### src/rtl/mips_pkg.sv
// mips_pkg: shared HI/LO select codes, mul/div FSM states and data width
package mips_pkg;
    localparam int HILO_WIDTH = 32;
    typedef enum logic [1:0] {
        HILO_HOLD = 2'b00,
        HILO_RS   = 2'b01,
        HILO_DIV  = 2'b10,
        HILO_MULT = 2'b11
    } hilo_sel_t;
    typedef enum logic [1:0] {MD_IDLE, MD_ITER, MD_FIXUP} muldiv_state_t;
endpackage

### src/rtl/mips_muldiv_iter.sv
// mips_muldiv_iter: unsigned shift-add multiply / restoring divide datapath, one bit per step
module mips_muldiv_iter import mips_pkg::*; #(
    parameter int DATA_WIDTH = HILO_WIDTH
) (
    input  logic                  clk,
    input  logic                  rst_n,
    input  logic                  start,
    input  logic                  step,
    input  logic                  is_div,
    input  logic [DATA_WIDTH-1:0] a_mag,
    input  logic [DATA_WIDTH-1:0] b_mag,
    output logic                  last,
    output logic [DATA_WIDTH-1:0] acc_hi,
    output logic [DATA_WIDTH-1:0] acc_lo
);
    localparam int W = DATA_WIDTH;
    localparam int CW = $clog2(W);

    logic [W-1:0]  b_r;
    logic [CW-1:0] cnt;
    logic [W:0]    sum, sh;
    logic [W-1:0]  diff;
    logic          ge;

    // multiply: acc_hi accumulates, acc_lo shifts out multiplier bits and shifts in product bits
    assign sum  = {1'b0, acc_hi} + (acc_lo[0] ? {1'b0, b_r} : '0);
    // divide: acc_hi is the partial remainder, acc_lo shifts dividend out and quotient in
    assign sh   = {acc_hi, acc_lo[W-1]};
    assign ge   = sh >= {1'b0, b_r};
    assign diff = sh[W-1:0] - b_r;
    assign last = cnt == CW'(W - 1);

    always_ff @(posedge clk or negedge rst_n) begin
        if (!rst_n) begin
            acc_hi <= '0;
            acc_lo <= '0;
            b_r    <= '0;
            cnt    <= '0;
        end else if (start) begin
            acc_hi <= '0;
            acc_lo <= a_mag;
            b_r    <= b_mag;
            cnt    <= '0;
        end else if (step) begin
            acc_hi <= is_div ? (ge ? diff : sh[W-1:0]) : sum[W:1];
            acc_lo <= is_div ? {acc_lo[W-2:0], ge} : {sum[0], acc_lo[W-1:1]};
            cnt    <= cnt + 1'b1;
        end
    end
endmodule

### src/rtl/mips_hilo_muldiv.sv
// mips_hilo_muldiv: HI/LO registers with MTHI/MTLO and an iterative MULT/DIV engine.
// Define HILO_FAST_MULT_EN for single-cycle multiplies written at the issue edge.
module mips_hilo_muldiv import mips_pkg::*; #(
    parameter int DATA_WIDTH = HILO_WIDTH
) (
    input  logic                  clk,
    input  logic                  rst_n,
    input  logic                  issue,
    input  logic                  kill,
    input  logic                  hi_write,
    input  logic                  lo_write,
    input  logic [1:0]            hi_select,
    input  logic [1:0]            lo_select,
    input  logic                  unsigned_div,
    input  logic                  unsigned_mult,
    input  logic [DATA_WIDTH-1:0] rs_data,
    input  logic [DATA_WIDTH-1:0] rt_data,
    output logic                  busy,
    output logic [DATA_WIDTH-1:0] hi_out,
    output logic [DATA_WIDTH-1:0] lo_out
);
    localparam int W = DATA_WIDTH;

    muldiv_state_t  state;
    hilo_sel_t      hsel, lsel;
    logic           go, hi_md, lo_md, op_div_in, sgn, a_neg, b_neg, start, last;
    logic           op_div, wr_hi, wr_lo, neg_q, neg_r, div0;
    logic           hi_now_en, lo_now_en;
    logic [W-1:0]   hi_now, lo_now, a_mag, b_mag, acc_hi, acc_lo, rs_hold;
    logic [2*W-1:0] mag, res;

    assign hsel      = hilo_sel_t'(hi_select);
    assign lsel      = hilo_sel_t'(lo_select);
    assign go        = issue && !kill && state == MD_IDLE;
    assign hi_md     = hi_write && hi_select[1];
    assign lo_md     = lo_write && lo_select[1];
    assign op_div_in = hi_md ? hsel == HILO_DIV : lsel == HILO_DIV;
    assign sgn       = !(unsigned_div || unsigned_mult);
    assign a_neg     = sgn && rs_data[W-1];
    assign b_neg     = sgn && rt_data[W-1];
    assign a_mag     = a_neg ? -rs_data : rs_data;
    assign b_mag     = b_neg ? -rt_data : rt_data;

`ifdef HILO_FAST_MULT_EN
    logic [2*W-1:0] a_ext, b_ext, fast_prod;
    assign a_ext     = {{W{a_neg}}, rs_data};
    assign b_ext     = {{W{b_neg}}, rt_data};
    assign fast_prod = a_ext * b_ext;
    assign hi_now_en = go && hi_write && (hsel == HILO_RS || hsel == HILO_MULT);
    assign lo_now_en = go && lo_write && (lsel == HILO_RS || lsel == HILO_MULT);
    assign hi_now    = hsel == HILO_MULT ? fast_prod[2*W-1:W] : rs_data;
    assign lo_now    = lsel == HILO_MULT ? fast_prod[W-1:0] : rs_data;
    assign start     = go && (hi_md || lo_md) && op_div_in;
`else
    assign hi_now_en = go && hi_write && hsel == HILO_RS;
    assign lo_now_en = go && lo_write && lsel == HILO_RS;
    assign hi_now    = rs_data;
    assign lo_now    = rs_data;
    assign start     = go && (hi_md || lo_md);
`endif

    mips_muldiv_iter #(.DATA_WIDTH(W)) u_iter (
        .clk    (clk),
        .rst_n  (rst_n),
        .start  (start),
        .step   (state == MD_ITER),
        .is_div (op_div),
        .a_mag  (a_mag),
        .b_mag  (b_mag),
        .last   (last),
        .acc_hi (acc_hi),
        .acc_lo (acc_lo)
    );

    // sign restoration; the -2^(W-1)/-1 case falls out naturally as quotient 2^(W-1), remainder 0
    assign mag = {acc_hi, acc_lo};
    assign res = op_div ? (div0 ? {rs_hold, {W{1'b1}}}
                                : {neg_r ? -acc_hi : acc_hi, neg_q ? -acc_lo : acc_lo})
                        : (neg_q ? -mag : mag);

    always_ff @(posedge clk or negedge rst_n) begin
        if (!rst_n) begin
            state   <= MD_IDLE;
            busy    <= 1'b0;
            hi_out  <= '0;
            lo_out  <= '0;
            op_div  <= 1'b0;
            wr_hi   <= 1'b0;
            wr_lo   <= 1'b0;
            neg_q   <= 1'b0;
            neg_r   <= 1'b0;
            div0    <= 1'b0;
            rs_hold <= '0;
        end else begin
            if (hi_now_en) hi_out <= hi_now;
            if (lo_now_en) lo_out <= lo_now;
            if (start) begin
                state   <= MD_ITER;
                busy    <= 1'b1;
                op_div  <= op_div_in;
                wr_hi   <= hi_md;
                wr_lo   <= lo_md;
                neg_q   <= a_neg ^ b_neg;
                neg_r   <= a_neg;
                div0    <= rt_data == '0;
                rs_hold <= rs_data;
            end
            if (state == MD_ITER) begin
                state <= kill ? MD_IDLE : (last ? MD_FIXUP : MD_ITER);
                busy  <= !kill;
            end
            if (state == MD_FIXUP) begin
                state <= MD_IDLE;
                busy  <= 1'b0;
                if (!kill && wr_hi) hi_out <= res[2*W-1:W];
                if (!kill && wr_lo) lo_out <= res[W-1:0];
            end
        end
    end
endmodule

### config.mk
export PLATFORM = asap7
export DESIGN_NAME = mips_hilo_muldiv
export DESIGN_NICKNAME = d
export VERILOG_FILES = /design/src/rtl/mips_pkg.sv /design/src/rtl/mips_muldiv_iter.sv /design/src/rtl/mips_hilo_muldiv.sv
export SDC_FILE = /design/constraint.sdc
export NUM_CORES = 1
export LEC_CHECK = 0
export BUFFER_PORTS_ARGS = -buffer_cell BUFx4_ASAP7_75t_R
export CELL_PAD_IN_SITES_DETAIL_PLACEMENT = 1
export CELL_PAD_IN_SITES_GLOBAL_PLACEMENT = 1
export CORE_MARGIN = 1
export CORE_UTILIZATION = 49
export CORNER = TC
export CTS_CLUSTER_DIAMETER = 10
export DETAILED_ROUTE_END_ITERATION = 7
export GPL_ROUTABILITY_DRIVEN = 0
export PLACE_DENSITY_LB_ADDON = 0.1
export SKIP_CTS_REPAIR_TIMING = 1
export SYNTH_ARGS = -nofsm -noshare
export SYNTH_HDL_FRONTEND = slang
export SYNTH_SLANG_ARGS = --single-unit
export TNS_END_PERCENT = 1
### constraint.sdc
# times in ps, capacitances in fF
create_clock -name clk -period 830 [get_ports clk]
set_clock_uncertainty 5 [all_clocks]
set_input_delay 124.5 -clock clk [delete_from_list [all_inputs] [get_ports clk]]
set_output_delay 124.5 -clock clk [all_outputs]
set_load 5 [all_outputs]
==> results_dict.tcl, run 1 <==
set metrics [dict create \
    cp_slowest_cell "DFFASRHQNx1" \
    ios 141 \
    cp-startpoint "u_iter.acc_hi[9]" \
    finalWorstSetupSlack_ps 204.1 \
    crit_cells 11 \
    root_buffer "BUFx8" \
    crit_end "u_iter.acc_hi[23]" \
    layout_common_cells "326 x AO21x1, 244 x XNOR2x2, 206 x DFFASRHQNx1, 206 x TIEHIx1, 179 x AND2x2" \
    cts-htree-levels 1 \
    fillCellCount 4249 \
    slew_headroom_pct 15.85 \
    core_area_um2 609.0 \
    final_cell_area_um2 327.2 \
    fmax_ghz 1.598 \
    min_period_over_period_pct 75.41 \
    setup_viol 0 \
    cellPowerDensity_mw_per_mm2 9853 \
    drive_gt1_share_pct 38.41 \
    synthArstFlopShare_pct 100.0 \
    critical_path_class "register to register" \
    cts_tree "done" \
    cpLargestDelayFamily "compound AO/OA/AOI/OAI gates" \
    grt_overflow 0 \
    outcome "completed" \
    grt_pass1_wl_um 12860 \
    power.share.switching_pct 43.46 \
    vdd_drop_max_v 0.002543 \
    first_pass_iters 5 \
    final-hold-violation-count 0 \
    worstPathCellList "INVx1 -> AO22x1 -> AO32x1 -> AO221x1 -> AO221x1 -> AO21x1 -> AO221x1 -> BUFx3 -> AND2x2 -> XNOR2x2 -> AO222x2" \
    routedWlPerCell_um 3.150 \
    viasPerCell 8.748 \
    start_kind "register" \
    cts.sinks 206 \
    wl_m4_um 809 \
    rsz0062_at_grt "false" \
    clock_path_buffers 3 \
    min_path_type "primary input to asynchronous set/reset pin" \
    p_seq_share_pct 23.3 \
    syn_area_um2 301.9 \
    vias 24232 \
    clk_latency_ps 92 \
    die_x_um 26.82 \
    worstMarginPinSlew_ps 269.3 \
    r2r_start "u_iter.acc_hi[9]" \
    ys_ff_latch 206 \
    die_height_um 26.82 \
    p_leak_nw 249.4 \
    rows 91 \
    synth.area.top_cells "DFFASRHQNx1 26%, XNOR2x2 13%, AO21x1 9.5%, AND2x2 5.2%, BUFx2 4.7%" \
    r2r-end "u_iter.acc_hi[23]" \
    fin_tns_setup_ps 0 \
    switching_power_mw 1.401 \
    place_ws_ps 206.0 \
    period_needed_ps 625.9 \
    critPathMaxStageDelay_ps 118 \
    final_common_cell "AO21x1" \
    p_int_mw 1.823 \
    ys.warnings.count 1 \
    synth.top_cell.area_share_pct 25.87 \
    hold-worst-slack_ps 40.08 \
    clkPwrFrac_pct 9.8 \
    fin_nets 2654 \
    crit_buf_inv 2 \
    cp_common_cell "AO221x1" \
    r2r_setup_slack_ps 204 \
    antennaDiodeCount 0 \
    syn_area_per_cell_um2 0.1267 \
    ys.flop_type "DFFASRHQNx1" \
    critPathRequiredTime_ps 903 \
    netlist_instances 2382 \
    multiInputGateArea_um2 202.9 \
    seq_area_frac_synth_pct 25.87 \
    critPathArrivalTime_ps 699 \
    path_clk_slew_ps 15 \
    slew_viol_final 0 \
    highest_layer "M7" \
    drtIter0Drc 633 \
    numCtsBuffers 18 \
    r2r.worst_path.cells 11 \
    wl_m2_um 3363 \
    ys_types 42 \
    cp-end-kind "register" \
    place_hpwl_um 6368 \
    port-buffer-count 140 \
    yosysTopAreaCell "DFFASRHQNx1" \
    area_growth_pct 8.394 \
    seqCellArea_um2 78.09 \
    grt_max_degree 89 \
    wl_m3_um 4406 \
    wl_um 8726 \
    die_area_um2 719.3 \
    ant_nets 0 \
    track_usage_pct 14.02 \
    grt_pass1_vias 21453 \
    crit_fanout 29 \
    final_util_pct 53.73 \
    start_util_pct 49.57 \
    comb_power_share_pct 66.9 \
    cap_violations 0 \
    drc 0 \
    place_area_um2 318.6 \
]
[area by class of cell]
cell class | count | area share [%]
flip-flops and latches | 206 | 23.86
multi-input cells | 1830 | 62.00
well taps | 182 | 1.622
clock inverters | 9 | 0.6505
inverters | 149 | 2.005
repair buffers | 165 | 5.129
tie cells | 206 | 2.754
clock buffers | 23 | 1.978
[how the worst min path moves through the flow]
stage                startpoint          end
global placement    rs_hold[29]  rs_hold[29]
global route              rst_n    lo_out[9]
finish                    rst_n    lo_out[9]
detailed placement  rs_hold[29]  rs_hold[29]
floorplan           rs_hold[29]  rs_hold[29]
CTS                       rst_n   lo_out[11]
[metrics by stage]
stage / total power, mW / std cells
global placement: 2.859 / 2738
CTS: 3.202 / 2770
global route: 3.317 / 2770
floorplan: 2.583 / 2587
detailed placement: 2.882 / 2738
finish: 3.224 / 2770
[power by group through the flow]
stage	clock, mW	sequential (mW)	combinational, mW
2_1_floorplan	0	0.586	2.00
3_3_place_gp	0	0.749	2.11
3_5_place_dp	0	0.753	2.13
4_1_cts	0.319	0.747	2.14
5_1_grt	0.328	0.763	2.23
6_report	0.317	0.751	2.16
[flip-flops by register name, indices dropped and copies added (netlist names)]
name	flops
hi_out	32
lo_out	32
rs_hold	32
u_iter.acc_hi	32
u_iter.acc_lo	32
u_iter.b_r	32
u_iter.cnt	5
state	2
busy	1
div0	1
neg_q	1
neg_r	1
op_div	1
wr_hi	1
wr_lo	1
[per-layer routing]
metal | vias up | track usage, %
M1 | 8540 | -
M2 | 14122 | 33.99
M3 | 1460 | 29.70
M4 | 106 | 2.320
M5 | 2 | 1.753
M6 | 2 | 0
M7 | - | 0
[logic make-up (layout without fill, tap and decap cells)]
| family | Yosys count | count (layout) | share of synthesized area (%) |
|---|---|---|---|
| buffers and inverters | 345 | 346 | 6.921 |
| AO/OA/AOI/OAI | 792 | 792 | 28.94 |
| XOR/XNOR | 290 | 290 | 15.41 |
| AND/OR/NAND/NOR | 713 | 713 | 21.28 |
| adder cells (fa/ha/maj) | 35 | 35 | 1.570 |
| flip-flops | 206 | 206 | 25.87 |
| other | 1 | 206 | 0.01449 |
[cells in the mapped netlist (4+ instances only)]
master and instances:
AOI211x1 5, XNOR2x2 244, OA211x2 71, AND5x1 11, AO31x2 8, OR5x1 8, NOR3x1 4, INVx1 147
DFFASRHQNx1 206, AND3x1 103, OA21x2 114, NOR2x1 138, AO21x1 327, NAND2x1 89, AO32x1 62, AND2x2 179
AO221x1 20, OA31x2 8, XOR2x2 45, OAI22x1 10, AOI22x1 36, OAI21x1 28, OR2x2 64, AO22x1 14
OR4x1 12, MAJx2 33, AOI221x1 4, OR3x1 60, AO222x2 19, AOI21x1 58, BUFx2 194, AND4x1 42
Note: power is estimated with default switching activity, not from simulation.
==> run 2, diff against run 1 <==
--- a/config.mk
+++ b/config.mk
@@ -5,11 +5,12 @@
 export SDC_FILE = /design/constraint.sdc
 export NUM_CORES = 1
 export LEC_CHECK = 0
+export ABC_AREA = 1
 export BUFFER_PORTS_ARGS = -buffer_cell BUFx4_ASAP7_75t_R
 export CELL_PAD_IN_SITES_DETAIL_PLACEMENT = 1
 export CELL_PAD_IN_SITES_GLOBAL_PLACEMENT = 1
 export CORE_MARGIN = 1
-export CORE_UTILIZATION = 49
+export CORE_UTILIZATION = 45
 export CORNER = TC
 export CTS_CLUSTER_DIAMETER = 10
 export DETAILED_ROUTE_END_ITERATION = 7
==> constraint.sdc (replaced) <==
# times in ps, capacitances in fF
create_clock -name clk -period 545 [get_ports clk]
set_clock_uncertainty 5 [all_clocks]
set_input_delay 81.75 -clock clk [delete_from_list [all_inputs] [get_ports clk]]
set_output_delay 81.75 -clock clk [all_outputs]
set_load 5 [all_outputs]
==> run 2 against run 1 <==
Effect of this change: largest cell class unchanged; clock power rose by 82%; critical path depth rose by 1; worst hold slack got worse by 36 ps; core utilization fell by 3.5 points; design area rose by 15%; area after synthesis rose by 13%; sequential power rose by 37%; combinational power rose by 84%; fmax rose by 23%; critical path type unchanged; sequential share of layout area fell by 3.1 points; via count rose by 18%; synthesized cell count rose by 27%.
==> results_dict.tcl, run 2 <==
set metrics [dict create \
    outcome "completed" \
    vdd_drop_max_v 0.005772 \
    syn_area_um2 341.9 \
    hold-worst-slack_ps 4.567 \
    ys.warnings.count 1 \
    setup_viol 0 \
    synth.top_cell.area_share_pct 22.84 \
    place_hpwl_um 8845 \
    r2r_start "u_iter.b_r[1]" \
    die_x_um 29.57 \
    synthArstFlopShare_pct 100.0 \
    ys_ff_latch 206 \
    final-hold-violation-count 0 \
    die_height_um 29.57 \
    cpLargestDelayFamily "compound AO/OA/AOI/OAI gates" \
    crit_cells 12 \
    rsz0062_at_grt "false" \
    clk_latency_ps 100 \
    worstMarginPinSlew_ps 267.0 \
    cp-end-kind "register" \
    numCtsBuffers 23 \
    synth_commonest_cells "419 x INVx1, 336 x NOR2x1, 312 x NAND2x1" \
    cap_violations 0 \
    critPathMaxStageDelay_ps 94 \
    cts_tree "done" \
    die_area_um2 874.1 \
    slew_viol_final 0 \
    synth.area.top_cells "DFFASRHQNx1 23%, NOR2x1 8.6%, AOI21x1 8.5%, OAI21x1 8.1%, NAND2x1 8.0%" \
    core_area_um2 749.5 \
    p_leak_nw 278.8 \
    routedWlPerCell_um 3.116 \
    crit_fanout 43 \
    cellPowerDensity_mw_per_mm2 14830 \
    r2r.worst_path.cells 12 \
    wl_um 11110 \
    port-buffer-count 140 \
    cp_common_cell "OAI21x1" \
    grt_pass1_vias 26052 \
    antennaDiodeCount 0 \
    ant_nets 0 \
    clock_path_buffers 3 \
    cp_slowest_cell "DFFASRHQNx1" \
    critical_path_class "register to register" \
    final_util_pct 50.22 \
    syn_area_per_cell_um2 0.1131 \
    fillCellCount 5548 \
    cp-startpoint "u_iter.b_r[1]" \
    drtIter0Drc 521 \
    multiInputGateArea_um2 229.8 \
    cts-htree-levels 1 \
    yosysMostFrequentCell "INVx1" \
    path_clk_slew_ps 15 \
    period_needed_ps 510.2 \
    final_common_cell "INVx1" \
    seqCellArea_um2 78.09 \
    start_kind "register" \
    grt_overflow 0 \
    wl_m4_um 1346 \
    min_path_type "primary input to asynchronous set/reset pin" \
    drc 0 \
    vias 28681 \
    wl_m2_um 4367 \
    grt_max_degree 93 \
    start_util_pct 45.62 \
    layout_common_cells "415 x INVx1, 336 x NOR2x1, 312 x NAND2x1" \
    wl_m3_um 5205 \
    drive_gt1_share_pct 22.88 \
    ys_types 48 \
    cts.sinks 206 \
    grt_pass1_wl_um 16030 \
    finalPower_mw 5.581 \
    root_buffer "BUFx8" \
    yosysTopAreaCell "DFFASRHQNx1" \
    area_growth_pct 10.08 \
    fmax_ghz 1.960 \
    viasPerCell 8.043 \
    track_usage_pct 15.02 \
    critPathArrivalTime_ps 569 \
    seq_area_frac_synth_pct 22.84 \
    ys.flop_type "DFFASRHQNx1" \
    min_period_over_period_pct 93.61 \
    netlist_instances 3022 \
    crit_buf_inv 2 \
    fin_nets 3375 \
    slew_headroom_pct 16.57 \
    highest_layer "M5" \
    rows 101 \
    worstPathCellList "INVx2 -> AOI22x1 -> OAI21x1 -> OAI21x1 -> NAND2x1 -> AOI21x1 -> OAI21x1 -> NAND2x2 -> BUFx6f -> NAND2x1 -> AOI21x1 -> OAI21x1" \
    fin_tns_setup_ps 0 \
    first_pass_iters 6 \
    ios 141 \
    critPathRequiredTime_ps 603 \
]
## run 2: cell types whose count changed in the layout (fill, tap and decap cells not counted), moves of 55 or more
| cell | before | now |
|---|---|---|
| XNOR2x2 | 244 | 27 |
| OR2x2 | 64 | 4 |
| INVx1 | 146 | 415 |
| NAND2x1 | 89 | 312 |
| NOR2x1 | 138 | 336 |
| AND2x2 | 179 | 97 |
| XOR2x2 | 45 | 119 |
| OA21x2 | 114 | 178 |
| OA211x2 | 71 | 14 |
| AO32x1 | 62 | 7 |
| OAI21x1 | 28 | 236 |
| AOI21x1 | 58 | 250 |
## run 2: area by class of cell
cell class / count / share of cell area, %
multi-input cells: 2209 / 61.06
flip-flops and latches: 206 / 20.75
repair buffers: 207 / 5.531
inverters: 444 / 5.291
tie cells: 206 / 2.394
well taps: 253 / 1.960
clock buffers: 25 / 1.952
clock inverters: 16 / 1.069
## run 2: routing by layer
layer / vias up / track usage, %
M5: 0 / 1.526
M4: 163 / 4.759
M7: - / 0
M3: 1884 / 29.55
M6: 0 / 0
M2: 16436 / 37.56
M1: 10198 / -
## run 2: kinds of logic after synthesis
logic type | Yosys count | synth area share (%)
compound gates | 1031 | 32.19
simple gates | 1019 | 27.58
buf+inv | 606 | 9.935
flops | 206 | 22.84
xor+xnor | 150 | 7.053
fa+ha+maj | 9 | 0.3880
other cells | 1 | 0.01279
## run 2: report_power, final
group          internal, mW  switching (mW)  total, mW
Combinational          1.60            2.37       3.97
Sequential            0.739           0.294       1.03
Clock                 0.315           0.262      0.577
Total                  2.65            2.93       5.58
## run 2: worst paths after layout
path / end / slack (ps)
worst max-delay path: u_iter.acc_hi[29] / 35
worst min-delay path: u_iter.b_r[13] / 5
worst max register to register: u_iter.acc_hi[29] / 35
worst min register to register: rs_hold[12] / 51
max in group asynchronous: hi_out[10] / 317
min in group clk: wr_lo / 8
## run 2: per-stage QoR
step | instance area (um^2) | std cells | setup slack (ps)
floorplan | 350.9 | 3227 | 120.7
global placement | 365.0 | 3524 | 74.50
detailed placement | 365.0 | 3524 | 62.26
CTS | 376.3 | 3565 | 55.10
global route | 376.4 | 3566 | 26.65
finish | 376.4 | 3566 | 34.83
==> run 3, diff against run 2 <==
--- a/config.mk
+++ b/config.mk
@@ -10,7 +10,7 @@
 export CELL_PAD_IN_SITES_DETAIL_PLACEMENT = 1
 export CELL_PAD_IN_SITES_GLOBAL_PLACEMENT = 1
 export CORE_MARGIN = 1
-export CORE_UTILIZATION = 45
+export CORE_UTILIZATION = 49
 export CORNER = TC
 export CTS_CLUSTER_DIAMETER = 10
 export DETAILED_ROUTE_END_ITERATION = 7
==> constraint.sdc (replaced) <==
# times in ps, capacitances in fF
create_clock -name clk -period 610 [get_ports clk]
set_clock_uncertainty 5 [all_clocks]
set_input_delay 30.5 -clock clk [delete_from_list [all_inputs] [get_ports clk]]
set_output_delay 30.5 -clock clk [all_outputs]
set_load 5 [all_outputs]
==> run 3 against run 2 <==
Effect of this change: die area is 7.6% lower; combinational power fell by 11%; sequential share of layout area down 0.34 points; sequential cell count unchanged; count of clock-buffer cells in the layout rose by 1; non-clock buffer count grew 104; largest cell class unchanged.
==> results_dict.tcl, run 3 (synthesis results as in run 2) <==
set metrics [dict create \
    grt_max_degree 93 \
    drtIter0Drc 529 \
    start_util_pct 49.54 \
    grt_overflow 0 \
    drive_gt1_share_pct 25.20 \
    critPathRequiredTime_ps 677 \
    wl_um 11300 \
    area_growth_pct 11.94 \
    grt_pass1_vias 26032 \
    die_height_um 28.42 \
    final_util_pct 55.46 \
    rows 97 \
    setup_viol 0 \
    die_x_um 28.42 \
    first_pass_iters 4 \
    viasPerCell 8.067 \
    root_buffer "BUFx8" \
    worstPathCellList "INVx1 -> NAND2x1 -> OAI21x1 -> AOI21x1 -> AOI21x1 -> OAI21x1 -> NAND2x2 -> BUFx3 -> NAND2x1 -> AOI21x1 -> OAI21x1" \
    critical_path_class "register to register" \
    clock_path_buffers 3 \
    numCtsBuffers 22 \
    place_hpwl_um 8622 \
    fin_nets 3478 \
    min_path_type "primary input to register" \
    outcome "completed" \
    cts-htree-levels 1 \
    rsz0062_at_grt "false" \
    fillCellCount 5349 \
    core_area_um2 690.2 \
    path_clk_slew_ps 17 \
    cts_tree "done" \
    slew_viol_final 0 \
    period_needed_ps 491.0 \
    layout_common_cells "415 x INVx1, 336 x NOR2x1, 312 x NAND2x1" \
    final-hold-violation-count 0 \
    cellPowerDensity_mw_per_mm2 13000 \
    cap_violations 0 \
    place_area_um2 362.2 \
    finalPower_mw 4.974 \
    critPathArrivalTime_ps 558 \
    start_kind "register" \
    vias 29517 \
    cp_slowest_cell "DFFASRHQNx1" \
    ios 141 \
    routedWlPerCell_um 3.089 \
    slew_headroom_pct 3.898 \
    port-buffer-count 140 \
    critPathMaxStageDelay_ps 102 \
    final_common_cell "INVx1" \
    p_leak_nw 283.3 \
    cp-end-kind "register" \
    r2r_setup_slack_ps 119 \
    clk_latency_ps 101 \
    worstMarginPinSlew_ps 307.5 \
    drc 0 \
    fmax_ghz 2.037 \
    track_usage_pct 16.11 \
    final_cell_area_um2 382.8 \
    grt_pass1_wl_um 15970 \
    min_period_over_period_pct 80.49 \
    vdd_drop_max_v 0.005184 \
    antennaDiodeCount 0 \
    crit_fanout 25 \
    fin_tns_setup_ps 0 \
    ant_nets 0 \
    die_area_um2 807.5 \
    cts.sinks 206 \
]
-- run 3: report_power, final --
part	switching [mW]	total (mW)	internal, mW
registers	0.279	0.939	0.660
logic	2.11	3.54	1.43
clock network	0.222	0.495	0.274
total	2.61	4.97	2.37
-- run 3: critical path, delay by kind of cell, from the launching register on --
| family | cells | cell delay, ps |
|---|---|---|
| and+or+nand+nor | 3 | 86 |
| buffers and inverters | 2 | 104 |
| DFF | 1 | 102 |
| AOI/OAI and AO/OA | 6 | 156 |
-- run 3: final cells by class --
class,instances,area [um^2],share of cell area (%)
tap,243,7.086,1.851
tie,206,9.010,2.354
inverter,444,19.92,5.203
sequential,206,78.09,20.40
multi-input combinational,2209,229.8,60.05
clock inverter,14,3.587,0.9371
clock buffer,26,7.348,1.920
timing repair buffer,311,27.89,7.287
-- run 3: stage by stage --
| stage | worst slack [ps] | instances | hold slack, ps |
|---|---|---|---|
| 4_1_cts | 128.0 | 3528 | -72.66 |
| 3_5_place_dp | 129.7 | 3488 | 31.80 |
| 6_report | 119.0 | 3659 | 1.546 |
| 3_3_place_gp | 138.3 | 3488 | 31.94 |
| 5_1_grt | 97.30 | 3659 | 0.2351 |
| 2_1_floorplan | 185.7 | 3227 | 4.337 |
-- run 3: per-layer routing --
metal / up-vias / GRT usage (%) / share of wire (%) / routed length, um
M7: - / 0 / 0 / 0
M6: 0 / 0 / 0 / 0
M4: 163 / 5.055 / 14 / 1562
M2: 16740 / 39.68 / 37 / 4130
M1: 10403 / - / - / -
M5: 0 / 1.926 / 1.6 / 186
M3: 2211 / 32.00 / 48 / 5422
-- run 3: path summary, 6_finish.rpt --
kind | end | cells after the start | startpoint
min in group asynchronous | u_iter.b_r[19] | 6 | rst_n
worst min-delay path | u_iter.b_r[28] | 5 | rt_data[28]
worst max-delay path | u_iter.acc_hi[27] | 11 | u_iter.acc_hi[7]
worst max register to register | u_iter.acc_hi[27] | 11 | u_iter.acc_hi[7]
max in group asynchronous | lo_out[0] | 7 | rst_n
worst min register to register | rs_hold[10] | 1 | rs_hold[10]
